File: config.mk
export PLATFORM = asap7
export DESIGN_NAME = demux_rr_dispatcher
export DESIGN_NICKNAME = d
export VERILOG_FILES = /design/src/rtl/demux_rr_dispatcher.sv
export SDC_FILE = /design/constraint.sdc
export NUM_CORES = 1
export LEC_CHECK = 0
export BUFFER_PORTS_ARGS = -buffer_cell BUFx4_ASAP7_75t_R
export CELL_PAD_IN_SITES_DETAIL_PLACEMENT = 2
export CELL_PAD_IN_SITES_GLOBAL_PLACEMENT = 2
export CORE_ASPECT_RATIO = 1.2
export CORE_MARGIN = 1.5
export CORE_UTILIZATION = 33
export CORNER = WC
export CTS_BUF_LIST = BUFx8_ASAP7_75t_R BUFx16f_ASAP7_75t_R
export DETAILED_ROUTE_END_ITERATION = 10
export HOLD_SLACK_MARGIN = 3.0
export PLACE_DENSITY = 0.81
export SYNTH_ARGS = -nofsm -noshare
export SYNTH_HDL_FRONTEND = slang
export SYNTH_SLANG_ARGS = --single-unit
File: constraint.sdc
# times in ps, capacitances in fF
create_clock -name clk -period 540 [get_ports clk]
set_input_delay 27 -clock clk [delete_from_list [all_inputs] [get_ports clk]]
set_output_delay 27 -clock clk [all_outputs]
set_load 1 [all_outputs]
File: src/rtl/demux_rr_dispatcher.sv
// demux_rr_dispatcher: sequencing controller for a 1-to-4 demux datapath.
// Accepts a valid/ready word stream into a single-entry holding buffer and
// offers each held word to one channel at a time. Channels are chosen
// round-robin over the enabled ones. A channel that stalls for TIMEOUT
// cycles, or that becomes disabled, is skipped.
//
// Ports:
//   clk, rst_n     clock, synchronous active-low reset
//   chan_en[3:0]   per-channel enable
//   in_valid/in_ready/in_data    producer handshake and word
//   out_data       held word, shared by all channels
//   out_valid[3:0] one-hot valid for the selected channel
//   out_ready[3:0] per-channel ready
//   sel[1:0]       current target channel (demux select)
//   busy           a word is held
//   err_no_chan    a word is held while no channel is enabled
//
// Optional macro DEMUX_RR_DISPATCHER_STATS_EN adds the parameter CW and the
// outputs xfer_cnt[4*CW-1:0] (per-channel delivered words) and
// reroute_cnt[CW-1:0] (timeout and disable reroutes). Both saturate.
module demux_rr_dispatcher #(
  parameter int unsigned WIDTH   = 8,
  parameter int unsigned TIMEOUT = 15
`ifdef DEMUX_RR_DISPATCHER_STATS_EN
  ,
  parameter int unsigned CW      = 8
`endif
) (
  input  logic             clk,
  input  logic             rst_n,
  input  logic [3:0]       chan_en,
  input  logic             in_valid,
  output logic             in_ready,
  input  logic [WIDTH-1:0] in_data,
  output logic [WIDTH-1:0] out_data,
  output logic [3:0]       out_valid,
  input  logic [3:0]       out_ready,
  output logic [1:0]       sel,
  output logic             busy,
  output logic             err_no_chan
`ifdef DEMUX_RR_DISPATCHER_STATS_EN
  ,
  output logic [4*CW-1:0]  xfer_cnt,
  output logic [CW-1:0]    reroute_cnt
`endif
);

  localparam logic ST_IDLE = 1'b0;
  localparam logic ST_HOLD = 1'b1;
  localparam int unsigned TW = (TIMEOUT > 2) ? $clog2(TIMEOUT) : 1;

  logic             state_q, state_d;
  logic [WIDTH-1:0] data_q, data_d;
  logic [1:0]       sel_q, sel_d;
  logic [1:0]       ptr_q, ptr_d;
  logic [TW-1:0]    timer_q, timer_d;
  logic             deliver;
  logic             timeout_hit;

  // First enabled channel searching start, start+1, start+2, start+3 (mod 4).
  function automatic logic [1:0] first_en(input logic [1:0] start, input logic [3:0] en);
    logic [1:0] c;
    first_en = start;
    for (int k = 3; k >= 0; k--) begin
      c = start + 2'(k);
      if (en[c]) first_en = c;
    end
  endfunction

  assign deliver     = (state_q == ST_HOLD) && chan_en[sel_q] && out_ready[sel_q];
  assign timeout_hit = (TIMEOUT != 0) && (timer_q == TW'(TIMEOUT - 1));

  // Handshake outputs follow chan_en directly so a disabled channel never sees valid.
  assign in_ready    = (state_q == ST_IDLE) && (chan_en != 4'b0000);
  assign out_valid   = (state_q == ST_HOLD) ? ((4'b0001 << sel_q) & chan_en) : 4'b0000;
  assign out_data    = data_q;
  assign sel         = sel_q;
  assign busy        = (state_q == ST_HOLD);
  assign err_no_chan = (state_q == ST_HOLD) && (chan_en == 4'b0000);

  // State register.
  always_ff @(posedge clk) begin
    if (!rst_n) begin
      state_q <= ST_IDLE;
      data_q  <= '0;
      sel_q   <= 2'd0;
      ptr_q   <= 2'd0;
      timer_q <= '0;
    end else begin
      state_q <= state_d;
      data_q  <= data_d;
      sel_q   <= sel_d;
      ptr_q   <= ptr_d;
      timer_q <= timer_d;
    end
  end

  // Next state: accept, deliver, skip disabled channel, or time out.
  always_comb begin
    state_d = state_q;
    data_d  = data_q;
    sel_d   = sel_q;
    ptr_d   = ptr_q;
    timer_d = timer_q;
    case (state_q)
      ST_IDLE: begin
        if (in_valid && in_ready) begin
          data_d  = in_data;
          timer_d = '0;
          sel_d   = first_en(ptr_q, chan_en);
          state_d = ST_HOLD;
        end
      end
      default: begin
        if (deliver) begin
          ptr_d   = sel_q + 2'd1;
          timer_d = '0;
          state_d = ST_IDLE;
        end else if (chan_en == 4'b0000) begin
          // Nothing to reroute to; wait for an enable.
          timer_d = timer_q;
        end else if (!chan_en[sel_q]) begin
          sel_d   = first_en(sel_q + 2'd1, chan_en);
          timer_d = '0;
        end else if (TIMEOUT != 0) begin
          if (timeout_hit) begin
            // Searching from sel+1 wraps back to sel when it is the only enabled channel.
            sel_d   = first_en(sel_q + 2'd1, chan_en);
            timer_d = '0;
          end else begin
            timer_d = timer_q + TW'(1);
          end
        end
      end
    endcase
  end

`ifdef DEMUX_RR_DISPATCHER_STATS_EN
  logic reroute;

  assign reroute = (state_q == ST_HOLD) && !deliver && (chan_en != 4'b0000) &&
                   (!chan_en[sel_q] || timeout_hit);

  // Saturating delivery and reroute counters.
  always_ff @(posedge clk) begin
    if (!rst_n) begin
      xfer_cnt    <= '0;
      reroute_cnt <= '0;
    end else begin
      for (int i = 0; i < 4; i++) begin
        if (deliver && (sel_q == 2'(i)) && (xfer_cnt[i*CW +: CW] != {CW{1'b1}}))
          xfer_cnt[i*CW +: CW] <= xfer_cnt[i*CW +: CW] + CW'(1);
      end
      if (reroute && (reroute_cnt != {CW{1'b1}}))
        reroute_cnt <= reroute_cnt + CW'(1);
    end
  end
`endif

endmodule

After elaboration in Yosys (flattened, before gate mapping) --
Cells that the tools add are included.
Word-level totals: input port bits 19, output and inout port bits 17, bits in writable memories 0, bits in read-only memories 0, memories kept 0, flip-flop bits (word level) 17, logic and storage cells 86, bits in latches 0
Operators by class: order comparisons 9, divide/modulo/power cells 0, multiplexer cells 44, $add $sub $neg 8, $mul 0, bitwise operators 2, equality and inequality tests 5, reductions and logical operators 12, shifts and indexed selects 1
Operators with widths (count):
- two-way mux 2 bit | 14
- two-way mux 4 bit | 7
- < comparator 2 x 3 -> 1 bit (second input constant) | 9
- binary-select mux 1 bit (select 2 bit) | 10
- two-way mux 1 bit | 13
- adder 2 bit (second input constant) | 4
- adder 2 x 1 -> 2 bit (second input constant) | 3
- inequality test 3 bit (second input constant) | 2
- AND reduction 2 bit | 3
- logical AND 1 bit | 5
- adder 4 x 1 -> 4 bit (second input constant) | 1
- AND 4 bit | 1
- == test 4 bit (second input constant) | 1
- zero test 4 bit | 1
- inequality test 2 bit (second input constant) | 2
- AND reduction 4 bit | 1
- nonzero test 4 bit | 1
- left shift 1 x 2 -> 4 bit (first input constant) | 1
- nonzero test 2 bit | 1
- NOT 1 bit | 1

Depth between registers and ports, before layout --
Gate-level depths: netlist of the first run.
depth after elaboration 13, mapped depth 8, gate-level depth less buffers 6

Worst setup path before layout of the first run --
No wires, ideal clock.
path kind reg-to-reg, start register sel_q[0], in the netlist sel[0], end register sel_q[1], in the netlist sel[1], clock period less this slack 397.6 ps, setup slack 142.4 ps, required time 512.4 ps, arrival time 370.1 ps, stages on the path, launching flop included 9, cells stage by stage DFFHQNx1 BUFx6f NAND2x1 OA211x2 AO21x2 AO22x2 NAND2x1 OA211x2 BUFx2
On the way: word-level cells in the longest chain between the ends 13, elaborated cells on any way between the ends 30, those cells by class add/sub: 4; eq/ne: 2; mux: 21; reduce/logical: 3
RTL lines:
- start, declared | line 54 | logic [1:0] sel_q, sel_d;
- start signal, assigned | line 92 | sel_q <= sel_d;
- adder 2 x 1 -> 2 bit | line 123, 128
- adder 2 bit | line 65 | c = start + 2'(k);
- binary-select mux 1 bit (select 2 bit) | line 66 | if (en[c]) first_en = c;
- two-way mux 1 bit (not written as such) | line 66
- two-way mux 2 bit (4 in a row) | line 66
- two-way mux 2 bit | line 126 | if (timeout_hit) begin
- two-way mux 2 bit | line 122 | end else if (!chan_en[sel_q]) begin
- two-way mux 2 bit | line 119 | end else if (chan_en == 4'b0000) begin
- two-way mux 2 bit | line 115 | if (deliver) begin
- two-way mux 2 bit | line 105 | case (state_q)
Several ways; a longest one is shown, not always the timed one. The select of a mux whose other input is x is not followed. A chain may end at the register's enable or synchronous reset.

Worst setup path after layout of the first run --
start register sel_q[0], in the netlist sel[0], end register sel_q[0], in the netlist sel[0]
Same word-level chain as after synthesis.

==> results of run 1 <==
-- power groups by stage --
stage          sequential, mW  clock (mW)  combinational [mW]
6_report               0.0385      0.0244              0.0369
5_1_grt                0.0389      0.0257              0.0389
4_1_cts                0.0386      0.0248              0.0373
3_5_place_dp           0.0395           0              0.0371
3_3_place_gp           0.0393           0              0.0363
2_1_floorplan          0.0359           0              0.0350
-- worst max path at each step --
stage / startpoint / end / cells after the start
4_1_cts: sel[0] / sel[0] / 6
6_report: sel[0] / sel[0] / 6
3_3_place_gp: sel[0] / timer_q[1] / 6
3_5_place_dp: sel[0] / sel[0] / 6
2_1_floorplan: sel[0] / sel[1] / 8
5_1_grt: sel[0] / sel[0] / 6
-- placed cells by master, fill, tap and decap left out, types with 2 or more instances in the layout --
cell type | Yosys | routed
AND2x2 | 7 | 7
AND3x1 | 6 | 6
AND4x1 | 4 | 4
AND4x2 | 2 | 2
AO21x1 | 19 | 19
AO22x1 | 2 | 2
AOI21x1 | 2 | 2
BUFx4 | 0 | 35
BUFx8 | 0 | 3
DFFHQNx1 | 17 | 17
INVx1 | 17 | 18
NAND2x1 | 7 | 7
NOR2x1 | 10 | 10
OA211x2 | 14 | 14
OA21x2 | 5 | 5
OAI21x1 | 4 | 4
OR2x2 | 3 | 3
OR3x1 | 5 | 5
OR4x1 | 6 | 6
OR4x2 | 2 | 2
-- worst max-delay path, delay by kind of cell, from the launching register on --
kind / cells / cell delay (ps)
compound gates: 5 / 217
buf+inv: 1 / 62
flops: 1 / 138
-- registers in the layout, summed over array words and instances, names as in the netlist --
name,cells
busy,1
ptr_q,2
out_data,8
timer_q,4
sel,2
-- metal layers --
| metal | GRT usage, % | vias up | part of all wire (%) |
|---|---|---|---|
| M7 | 0 | - | 0 |
| M6 | 0 | 0 | 0 |
| M5 | 1.85 | 0 | 2.3 |
| M4 | 1.50 | 7 | 6.8 |
| M3 | 11.0 | 72 | 49 |
| M2 | 11.6 | 837 | 42 |
| M1 | - | 608 | - |
-- kinds of logic after synthesis --
logic type,synth area share [%]
xor+xnor,0.831
compound gates,29.2
buf+inv,17.3
flops,25.7
simple gates,27.0
-- per-stage QoR --
stage               setup slack [ps]  power, mW  hold slack (ps)  area (sq um)
floorplan                        142     0.0709             69.9          19.3
global placement                 120     0.0756             91.5          22.3
detailed placement               109     0.0766             92.7          22.3
CTS                              113      0.101             24.3          22.9
global route                    96.0      0.103             25.4          22.9
finish                           116     0.0998             25.1          22.9
-- area by class of cell --
class                   instances  area, sq um  area share (%)
repair buffers                 35         3.57            15.6
well taps                      60         1.75            7.65
clock buffers                   3        0.525            2.30
flip-flops and latches         17         4.96            21.7
inverters                      20         1.02            4.46
clock inverters                 1       0.0437           0.191
multi-input cells             108         11.0            48.1
==> metrics.md, run 1 <==
| Metric | Value |
|---|---|
| Max-cap viol count | `0` |
| Seq pwr share | `38.6%` |
| Core Area | `56.4 sq um` |
| Top cells by area, synth | `DFFHQNx1 26%, AO21x1 8.6%, OA211x2 8.5%, NOR2x1 4.5%, BUFx2 4.2%` |
| # port buffers | `35` |
| Synth-to-Final Area Change | `18.5%` |
| Die area | `114 sq um` |
| DP Cell Count | `240` |
| Pin count of the biggest net entering global routing | `19` |
| R2R cell count | `6` |
| Outcome | `completed` |
| Final Util | `40.5%` |
| FF-to-FF setup slack | `116 ps` |
| Fin. Hold Viols | `0` |
| Bufs on Longest Clock Path | `2` |
| Hold Path End | `busy` |
| Sw Pwr | `0.0302 mW` |
| Synthesized area per cell | `0.113 sq um` |
| CTS resizes | `0` |
| WL M2 | `203 um` |
| Top_reg_cell synth | `DFFHQNx1` |
| Hold Path Class | `in2reg` |
| Vias in the first global route | `1549` |
| Fraction of registers with async set/reset | `0%` |
| Post-route insts no fill | `244` |
| Row count | `30` |
| Pwr/cell area | `4370 nW/um^2` |
| Crit path capture type | `flip-flop` |
| M4 WL post-DR | `33 um` |
| Drt first-iter violations | `19` |
| Total grt overflow | `0` |
| Routed len/inst | `1.98 um` |
| Mapped Area | `19.3 sq um` |
| Peak VDD IR | `0.972 mV` |
| CTS tree | `built` |
| N_diodes | `0` |
| Vias | `1524` |
| Cts-stage hold buffer count | `0` |
| Nets | `204` |
| Unrepaired setup endpoints after global routing | `no` |
| Fill cells | `373` |
| Crit Path Max Fanout | `13` |
| Final HPWL DP | `386 um` |
| Fin crit period | `424 ps` |
| Worst-path clk slew | `20 ps` |
| Detail Route Antenna Nets | `0` |
| Critical path type | `reg2reg` |
| Logic pwr share | `37.0%` |
| Setup crit start kind | `flip-flop` |
| Clock H-tree levels | `1` |
| RePlAce Congestion | `0.518` |
| Clock Sinks | `17` |
| Hold path cells | `2` |
| TritonCTS buffer count | `3` |
| Root Driver | `BUFx8` |
| Chip height | `11.4 um` |
| Worst r2r src | `sel[0]` |
| Crit share post-route | `78.6%` |
| Fin. max-slew vios | `0` |
| Synth Instances | `170` |
| # DRC | `0` |
| Slowest cell on the critical path | `DFFHQNx1` |
| Most common cell in the netlist | `AO21x1` |
| Yosys warning count | `1` |
| Top-area cell type share of the netlist area | `25.7%` |
| Clk pwr share | `24.5%` |
| Switch share | `30.3%` |
| Crit path required time | `597 ps` |
| Layout cell share with drive strength beyond 1 | `44.0%` |
| Worst path max stage delay | `138 ps` |
| # IOs | `36` |
| Yosys cell types | `34` |
| F_max | `2360 MHz` |
| Max_slew headroom | `46.2%` |
| Worst-Margin Slew | `172 ps` |
| DR WL M3 | `234 um` |
| Lkg Pwr | `295 nW` |
| Post CTS Setup Buffer Count | `0` |
| GRT Resource Usage Total | `5.37%` |
| Setup violators final | `0` |
| Worst hold start | `rst_n` |
| Setup TNS | `0 ps` |
| Setup Skew | `2.44 ps` |
| Starting Density | `34.2%` |
| Final WL | `482 um` |
| Post-synth top cells | `19 x AO21x1, 17 x DFFHQNx1, 17 x INVx1` |
| Syn_nets | `189` |
| Pre-antenna DRT Iters | `4` |
| First-pass GRT wire length | `778 um` |
| Vias per inst | `6.25` |
| Clock Latency Late Sink | `62 ps` |
| Register area share after synthesis | `25.7%` |
| Arrival time worst endpoint | `482 ps` |
| FF-to-FF End | `sel[0]` |
| CP cell instances | `INVx2, AO21x1, AOI22x1, AO22x2, OAI21x1, AO33x2` |
| Post-synth top area cell | `DFFHQNx1` |
| Die width | `9.98 um` |
| Synth Register Bits | `17` |
| Int Power | `0.0693 mW` |
No activity file was read; power rests on OpenSTA's default activity.
==> run 2, diff against run 1 <==
- clock period: 540 -> 395 ps (I/O delays scaled with it)
==> run 2 against run 1 <==
- combinational power is 56% higher
- clock power rose by 39%
- largest cell class unchanged
- die area unchanged
==> metrics.md, run 2 (same netlist as run 1, synthesis figures left out) <==
| Metric | Value |
|---|---|
| Worst-path clk slew | `21 ps (about the same)` |
| Hold Path Class | `in2reg` |
| Crit path required time | `452 ps (-145 ps)` |
| Fin crit period | `390 ps (-34.8 ps)` |
| Vias per inst | `5.96 (-4.6%)` |
| Crit-path leading delay family | `compound AO/OA/AOI/OAI gates` |
| Chip height | `11.4 um (unchanged)` |
| Pre-antenna DRT Iters | `4 (unchanged)` |
| Max_slew headroom | `63.5% (+17 points)` |
| Logic pwr share | `40.7% (+3.7 points)` |
| Drt first-iter violations | `39 (+20)` |
| Seq pwr share | `35.2% (-3.4 points)` |
| Crit path buf inv count | `1 (unchanged)` |
| TritonCTS buffer count | `3 (unchanged)` |
| CTS tree | `built` |
| Lkg Pwr | `310 nW (+5.0%)` |
| M4 WL post-DR | `31 um (-6.1%)` |
| Setup violators final | `0 (unchanged)` |
| Outcome | `completed` |
| Clock Latency Late Sink | `62 ps (about the same)` |
| Clock Sinks | `17 (unchanged)` |
| Setup TNS | `0 ps (unchanged)` |
| Peak VDD IR | `1.62 mV (+67%)` |
| Die area | `114 sq um (unchanged)` |
| Worst hold slack | `17.5 ps (-7.61 ps)` |
| Pwr/cell area | `5970 nW/um^2 (+37%)` |
| Row count | `30 (unchanged)` |
| Clk pwr share | `24.0% (-0.5 points)` |
| Int Power | `0.0984 mW (+42%)` |
| Crit path depth | `7 (+1)` |
| Die width | `9.98 um (unchanged)` |
| Setup Skew | `1.91 ps (-0.529 ps)` |
| Bufs on Longest Clock Path | `2 (unchanged)` |
| Worst path max stage delay | `87 ps (-51 ps)` |
| Crit share post-route | `98.6% (+20 points)` |
| Root Driver | `BUFx8` |
| DP Cell Count | `247 (+2.9%)` |
| Final Util | `42.0% (+1.5 points)` |
| Max-cap viol count | `0 (unchanged)` |
| Starting Density | `34.2% (unchanged)` |
| Final worst slack | `5.49 ps (-110 ps)` |
| Crit path capture type | `flip-flop` |
| Total grt overflow | `0 (unchanged)` |
| CP endpoint | `sel[0]` |
| Routed len/inst | `1.86 um (-5.9%)` |
| Setup crit start kind | `flip-flop` |
| Nets | `214 (+4.9%)` |
| Synth-to-Final Area Change | `22.9%` |
| Detail Route Antenna Nets | `0 (unchanged)` |
| Pin count of the biggest net entering global routing | `19 (unchanged)` |
| Vias in the first global route | `1580 (+2.0%)` |
| Core Area | `56.4 sq um (unchanged)` |
| Fill cells | `374 (+0.27%)` |
| # port buffers | `35 (unchanged)` |
| Pwr Total | `0.142 mW (+42%)` |
| RePlAce Congestion | `0.533 (+2.9%)` |
| Critical path type | `reg2reg` |
| Crit Path Max Fanout | `4 (-9)` |
| FF-to-FF End | `sel[0]` |
| FF-to-FF setup slack | `5 ps (-110 ps)` |
| Arrival time worst endpoint | `447 ps (-35 ps)` |
| Placement Setup Slack | `-13.3 ps (-122 ps)` |
| Slowest cell on the critical path | `DFFHQNx2` |
| Fin area | `23.7 sq um (+3.7%)` |
| Final HPWL DP | `381 um (-1.4%)` |
| CP cell instances | `BUFx2, NAND2x1, OA211x2, AO21x2, AO22x2, AND2x4, AO33x2` |
| Most common cell after layout, fill and taps aside | `BUFx4` |
| N_diodes | `0 (unchanged)` |
| Final WL | `472 um (-2.1%)` |
| # DRC | `0 (unchanged)` |
| Layout cell share with drive strength beyond 1 | `47.9% (+3.9 points)` |
| R2R cell count | `7 (+1)` |
| Sw Pwr | `0.0429 mW (+42%)` |
| Fin. Hold Viols | `0 (unchanged)` |
| Clock H-tree levels | `1 (unchanged)` |
| Worst r2r src | `sel[0]` |
| First-pass GRT wire length | `786 um (+1.0%)` |
| F_max | `2570 MHz (+8.9%)` |
| Switch share | `30.3% (about the same)` |
| Fin. max-slew vios | `0 (unchanged)` |
| Post-route insts no fill | `254 (+4.1%)` |
| Largest register FFs | `8 (unchanged)` |
| Crit path from | `sel[0]` |
| WL M2 | `205 um (+0.99%)` |
| Post-placement cell area | `22.8 sq um (+2.3%)` |
| Worst-Margin Slew | `117 ps (-55.4 ps)` |
| GRT Resource Usage Total | `5.27% (-0.10 points)` |
| Most frequent cells in the layout | `35 x BUFx4, 19 x AO21x1, 17 x INVx1` |
| DR WL M3 | `228 um (-2.6%)` |
| # IOs | `36 (unchanged)` |
| Vias | `1514 (-0.66%)` |
| Top sig layer | `M5` |
[run 2: final cells by class]
cell class                      instances  area (sq um)  area share [%]
Timing Repair Buffer                   45          4.37            18.5
Inverter                               20          1.04            4.37
Tap cell                               60          1.75            7.38
Clock inverter                          1        0.0583           0.246
Sequential cell                        17          4.97            21.0
Clock buffer                            3         0.525            2.21
Multi-Input combinational cell        108          11.0            46.4
[run 2: power by group through the flow]
stage / Sequential [mW] / Clock [mW] / Combinational, mW
2_1_floorplan: 0.0491 / 0 / 0.0478
3_3_place_gp: 0.0517 / 0 / 0.0535
3_5_place_dp: 0.0519 / 0 / 0.0544
4_1_cts: 0.0509 / 0.0345 / 0.0546
5_1_grt: 0.0502 / 0.0360 / 0.0605
6_report: 0.0499 / 0.0340 / 0.0576
[run 2: worst register-to-register path, delay by kind of cell, from the launching register on]
family          cells  stage delay (ps)
compound gates      4              207
buf+inv             1               41
flops               1               87
simple gates        2               49
[run 2: how the worst min path moves through the flow]
stage                      from    to  slack [ps]  cells past startpoint
after detailed placement  rst_n  busy          85                      2
after global placement    rst_n  busy          84                      2
final                     rst_n  busy          18                      2
after floorplan           rst_n  busy          63                      2
after global routing      rst_n  busy          17                      2
after CTS                 rst_n  busy          16                      2
[run 2: metal layers]
metal / vias up / GRT usage (%)
M1: 628 / -
M2: 826 / 11.6
M3: 56 / 10.6
M4: 4 / 1.75
M5: 0 / 1.55
M6: 0 / 0
M7: - / 0
[run 2: what timing repair did]
| action | in CTS | in global routing |
|---|---|---|
| hold buffers | 0 | 0 |
| resized for setup | 2 | 0 |
| setup buffers | 0 | 3 |
| setup endpoints to repair | 4 | 4 |
==> run 3, diff against run 2 <==
- CELL_PAD_IN_SITES_DETAIL_PLACEMENT: 2 -> default
- CELL_PAD_IN_SITES_GLOBAL_PLACEMENT: 2 -> default
- CORE_UTILIZATION: 33 -> 54
==> run 3 against run 2 <==
- non-clock buffer count down 3
- register-to-register slack better by 7 ps
- design area down 3.1%
- via count down 0.79%
- sequential cell count unchanged
- clock-buffer cell count unchanged
- first-iteration DRC count down 41%
- critical path depth unchanged
- clock skew about the same
- global-route usage up 0.81 points
- combinational power down 6.1%
- critical path type unchanged
==> metrics.md, run 3 (same netlist as run 1, synthesis figures left out) <==
| Metric | Value |
|---|---|
| Outcome | `completed` |
| Fin. Hold Viols | `0 (unchanged)` |
| Most common cell after layout, fill and taps aside | `BUFx4` |
| Row count | `23 (-23%)` |
| Pre-antenna DRT Iters | `2 (-2)` |
| Clk pwr share | `24.4% (+0.4 points)` |
| Int Power | `0.0965 mW (-1.8%)` |
| Arrival time worst endpoint | `427 ps (-20 ps)` |
| CTS tree | `built` |
| Layout cell share with drive strength beyond 1 | `46.1% (-1.9 points)` |
| R2R cell count | `7 (unchanged)` |
| Most frequent cells in the layout | `35 x BUFx4, 19 x AO21x1, 18 x INVx1` |
| CP cell instances | `BUFx3, XOR2x2, AO21x1, AND4x1, AOI21x1, NAND2x1, OA211x2` |
| Pwr Total | `0.138 mW (-2.7%)` |
| Post CTS Setup Buffer Count | `0 (unchanged)` |
| Vias in the first global route | `1424 (-9.9%)` |
| Starting Density | `57.5% (+23 points)` |
| Final worst slack | `12.3 ps (+6.86 ps)` |
| Logic pwr share | `39.3% (-1.4 points)` |
| Crit path capture type | `flip-flop` |
| F_max | `2610 MHz (+1.8%)` |
| Setup Skew | `1.89 ps (-0.0264 ps)` |
| First-pass GRT wire length | `639 um (-19%)` |
| Hold path cells | `2 (unchanged)` |
| # IOs | `36 (unchanged)` |
| Multi-input gate area | `11.0 sq um (unchanged)` |
| N_diodes | `0 (unchanged)` |
| Routed len/inst | `1.62 um (-13%)` |
| Sw Pwr | `0.0408 mW (-4.7%)` |
| Seq pwr share | `36.3% (+1.1 points)` |
| Reg area | `4.96 sq um (-0.29%)` |
| Total grt overflow | `0 (unchanged)` |
| Slowest cell on the critical path | `DFFHQNx1` |
| RePlAce Congestion | `0.517 (-3.1%)` |
| Fill cells | `199 (-47%)` |
| Core Area | `33.5 sq um (-41%)` |
| Detail Route Antenna Nets | `0 (unchanged)` |
| Root Driver | `BUFx8` |
| Clock Latency Late Sink | `62 ps (about the same)` |
| Bufs on Longest Clock Path | `2 (unchanged)` |
| Pin count of the biggest net entering global routing | `19 (unchanged)` |
| Final HPWL DP | `311 um (-18%)` |
| Worst path max stage delay | `108 ps (+22 ps)` |
| Placement Setup Slack | `7.05 ps (+20.4 ps)` |
| Max-cap viol count | `0 (unchanged)` |
| Max_slew headroom | `64.5% (+0.96 points)` |
| Cts-stage hold buffer count | `0 (unchanged)` |
| Crit Path Max Fanout | `7 (+3)` |
| Lkg Pwr | `304 nW (-1.9%)` |
| TritonCTS buffer count | `3 (unchanged)` |
| Final WL | `384 um (-19%)` |
| # port buffers | `35 (unchanged)` |
| Worst-path clk slew | `21 ps (about the same)` |
| Fin. max-slew vios | `0 (unchanged)` |
| GRT Resource Usage Total | `6.08% (+0.81 points)` |
| Nets | `211 (-1.4%)` |
| Die area | `80.7 sq um (-29%)` |
| Setup crit start kind | `flip-flop` |
| Hold Path Class | `in2reg` |
| # DRC | `0 (unchanged)` |
| Synth-to-Final Area Change | `19.1%` |
| Chip height | `9.55 um (-16%)` |
| Final Util | `68.5% (+27 points)` |
| Fin crit period | `383 ps (-6.86 ps)` |
| Unrepaired setup endpoints after global routing | `no` |
| Setup TNS | `0 ps (unchanged)` |
| Vias | `1502 (-0.79%)` |
| Clock H-tree levels | `1 (unchanged)` |
| Worst-Margin Slew | `114 ps (-3.09 ps)` |
| Clock Sinks | `17 (unchanged)` |
| CTS resizes | `0 (-2)` |
| Peak VDD IR | `5.88 mV (+260%)` |
| Drt first-iter violations | `23 (-41%)` |
| Pwr/cell area | `5990 nW/um^2 (+0.37%)` |
| Vias per inst | `6.34 (+6.3%)` |
| Worst hold slack | `15.7 ps (-1.79 ps)` |
| Largest register FFs | `8 (unchanged)` |
| Crit path required time | `439 ps (-13 ps)` |
| Setup violators final | `0 (unchanged)` |
| Crit share post-route | `96.9% (-1.7 points)` |
| Die width | `8.46 um (-15%)` |
| Switch share | `29.7% (-0.63 points)` |
| Critical path type | `reg2reg` |
run 3: path summary, 6_finish.rpt:
check / slack [ps] / from / to
max: 12 / sel[0] / sel[1]
min: 16 / rst_n / busy
max reg2reg: 12 / sel[0] / sel[1]
min reg2reg: 125 / timer_q[1] / timer_q[1]
run 3: area by class of cell:
| type | instances | share of cell area (%) |
|---|---|---|
| multi-input combinational | 108 | 47.8 |
| tap | 46 | 5.84 |
| inverter | 20 | 4.44 |
| sequential | 17 | 21.6 |
| clock buffer | 3 | 2.28 |
| timing repair buffer | 42 | 17.8 |
| clock inverter | 1 | 0.190 |
run 3: per-layer routing:
| metal | routed length (um) | GRT usage, % | share of wire, % |
|---|---|---|---|
| M6 | 0 | 0 | 0 |
| M5 | 21 | 3.28 | 5.5 |
| M7 | 0 | 0 | 0 |
| M4 | 36 | 1.68 | 9.4 |
| M3 | 185 | 12.1 | 48 |
| M2 | 142 | 12.5 | 37 |
run 3: metrics by stage:
| stage | cell area (sq um) | cells |
|---|---|---|
| after detailed placement | 22.4 | 233 |
| after CTS | 23.0 | 237 |
| after global routing | 23.0 | 237 |
| after floorplan | 19.3 | 170 |
| after global placement | 22.4 | 233 |
| final | 23.0 | 237 |
run 3: power by group through the flow:
stage                     clock (mW)  combinational, mW  sequential [mW]
after floorplan                    0             0.0478           0.0491
after global placement             0             0.0537           0.0511
after detailed placement           0             0.0542           0.0512
after CTS                     0.0342             0.0544           0.0499
after global routing          0.0355             0.0567           0.0502
final                         0.0336             0.0541           0.0499
run 3: critical path, delay by kind of cell, from the launching register on:
kind,cells,cell delay [ps]
XOR/XNOR,1,54
buffers and inverters,1,54
AO/OA/AOI/OAI,3,80
flip-flops,1,108
AND/OR/NAND/NOR,2,68
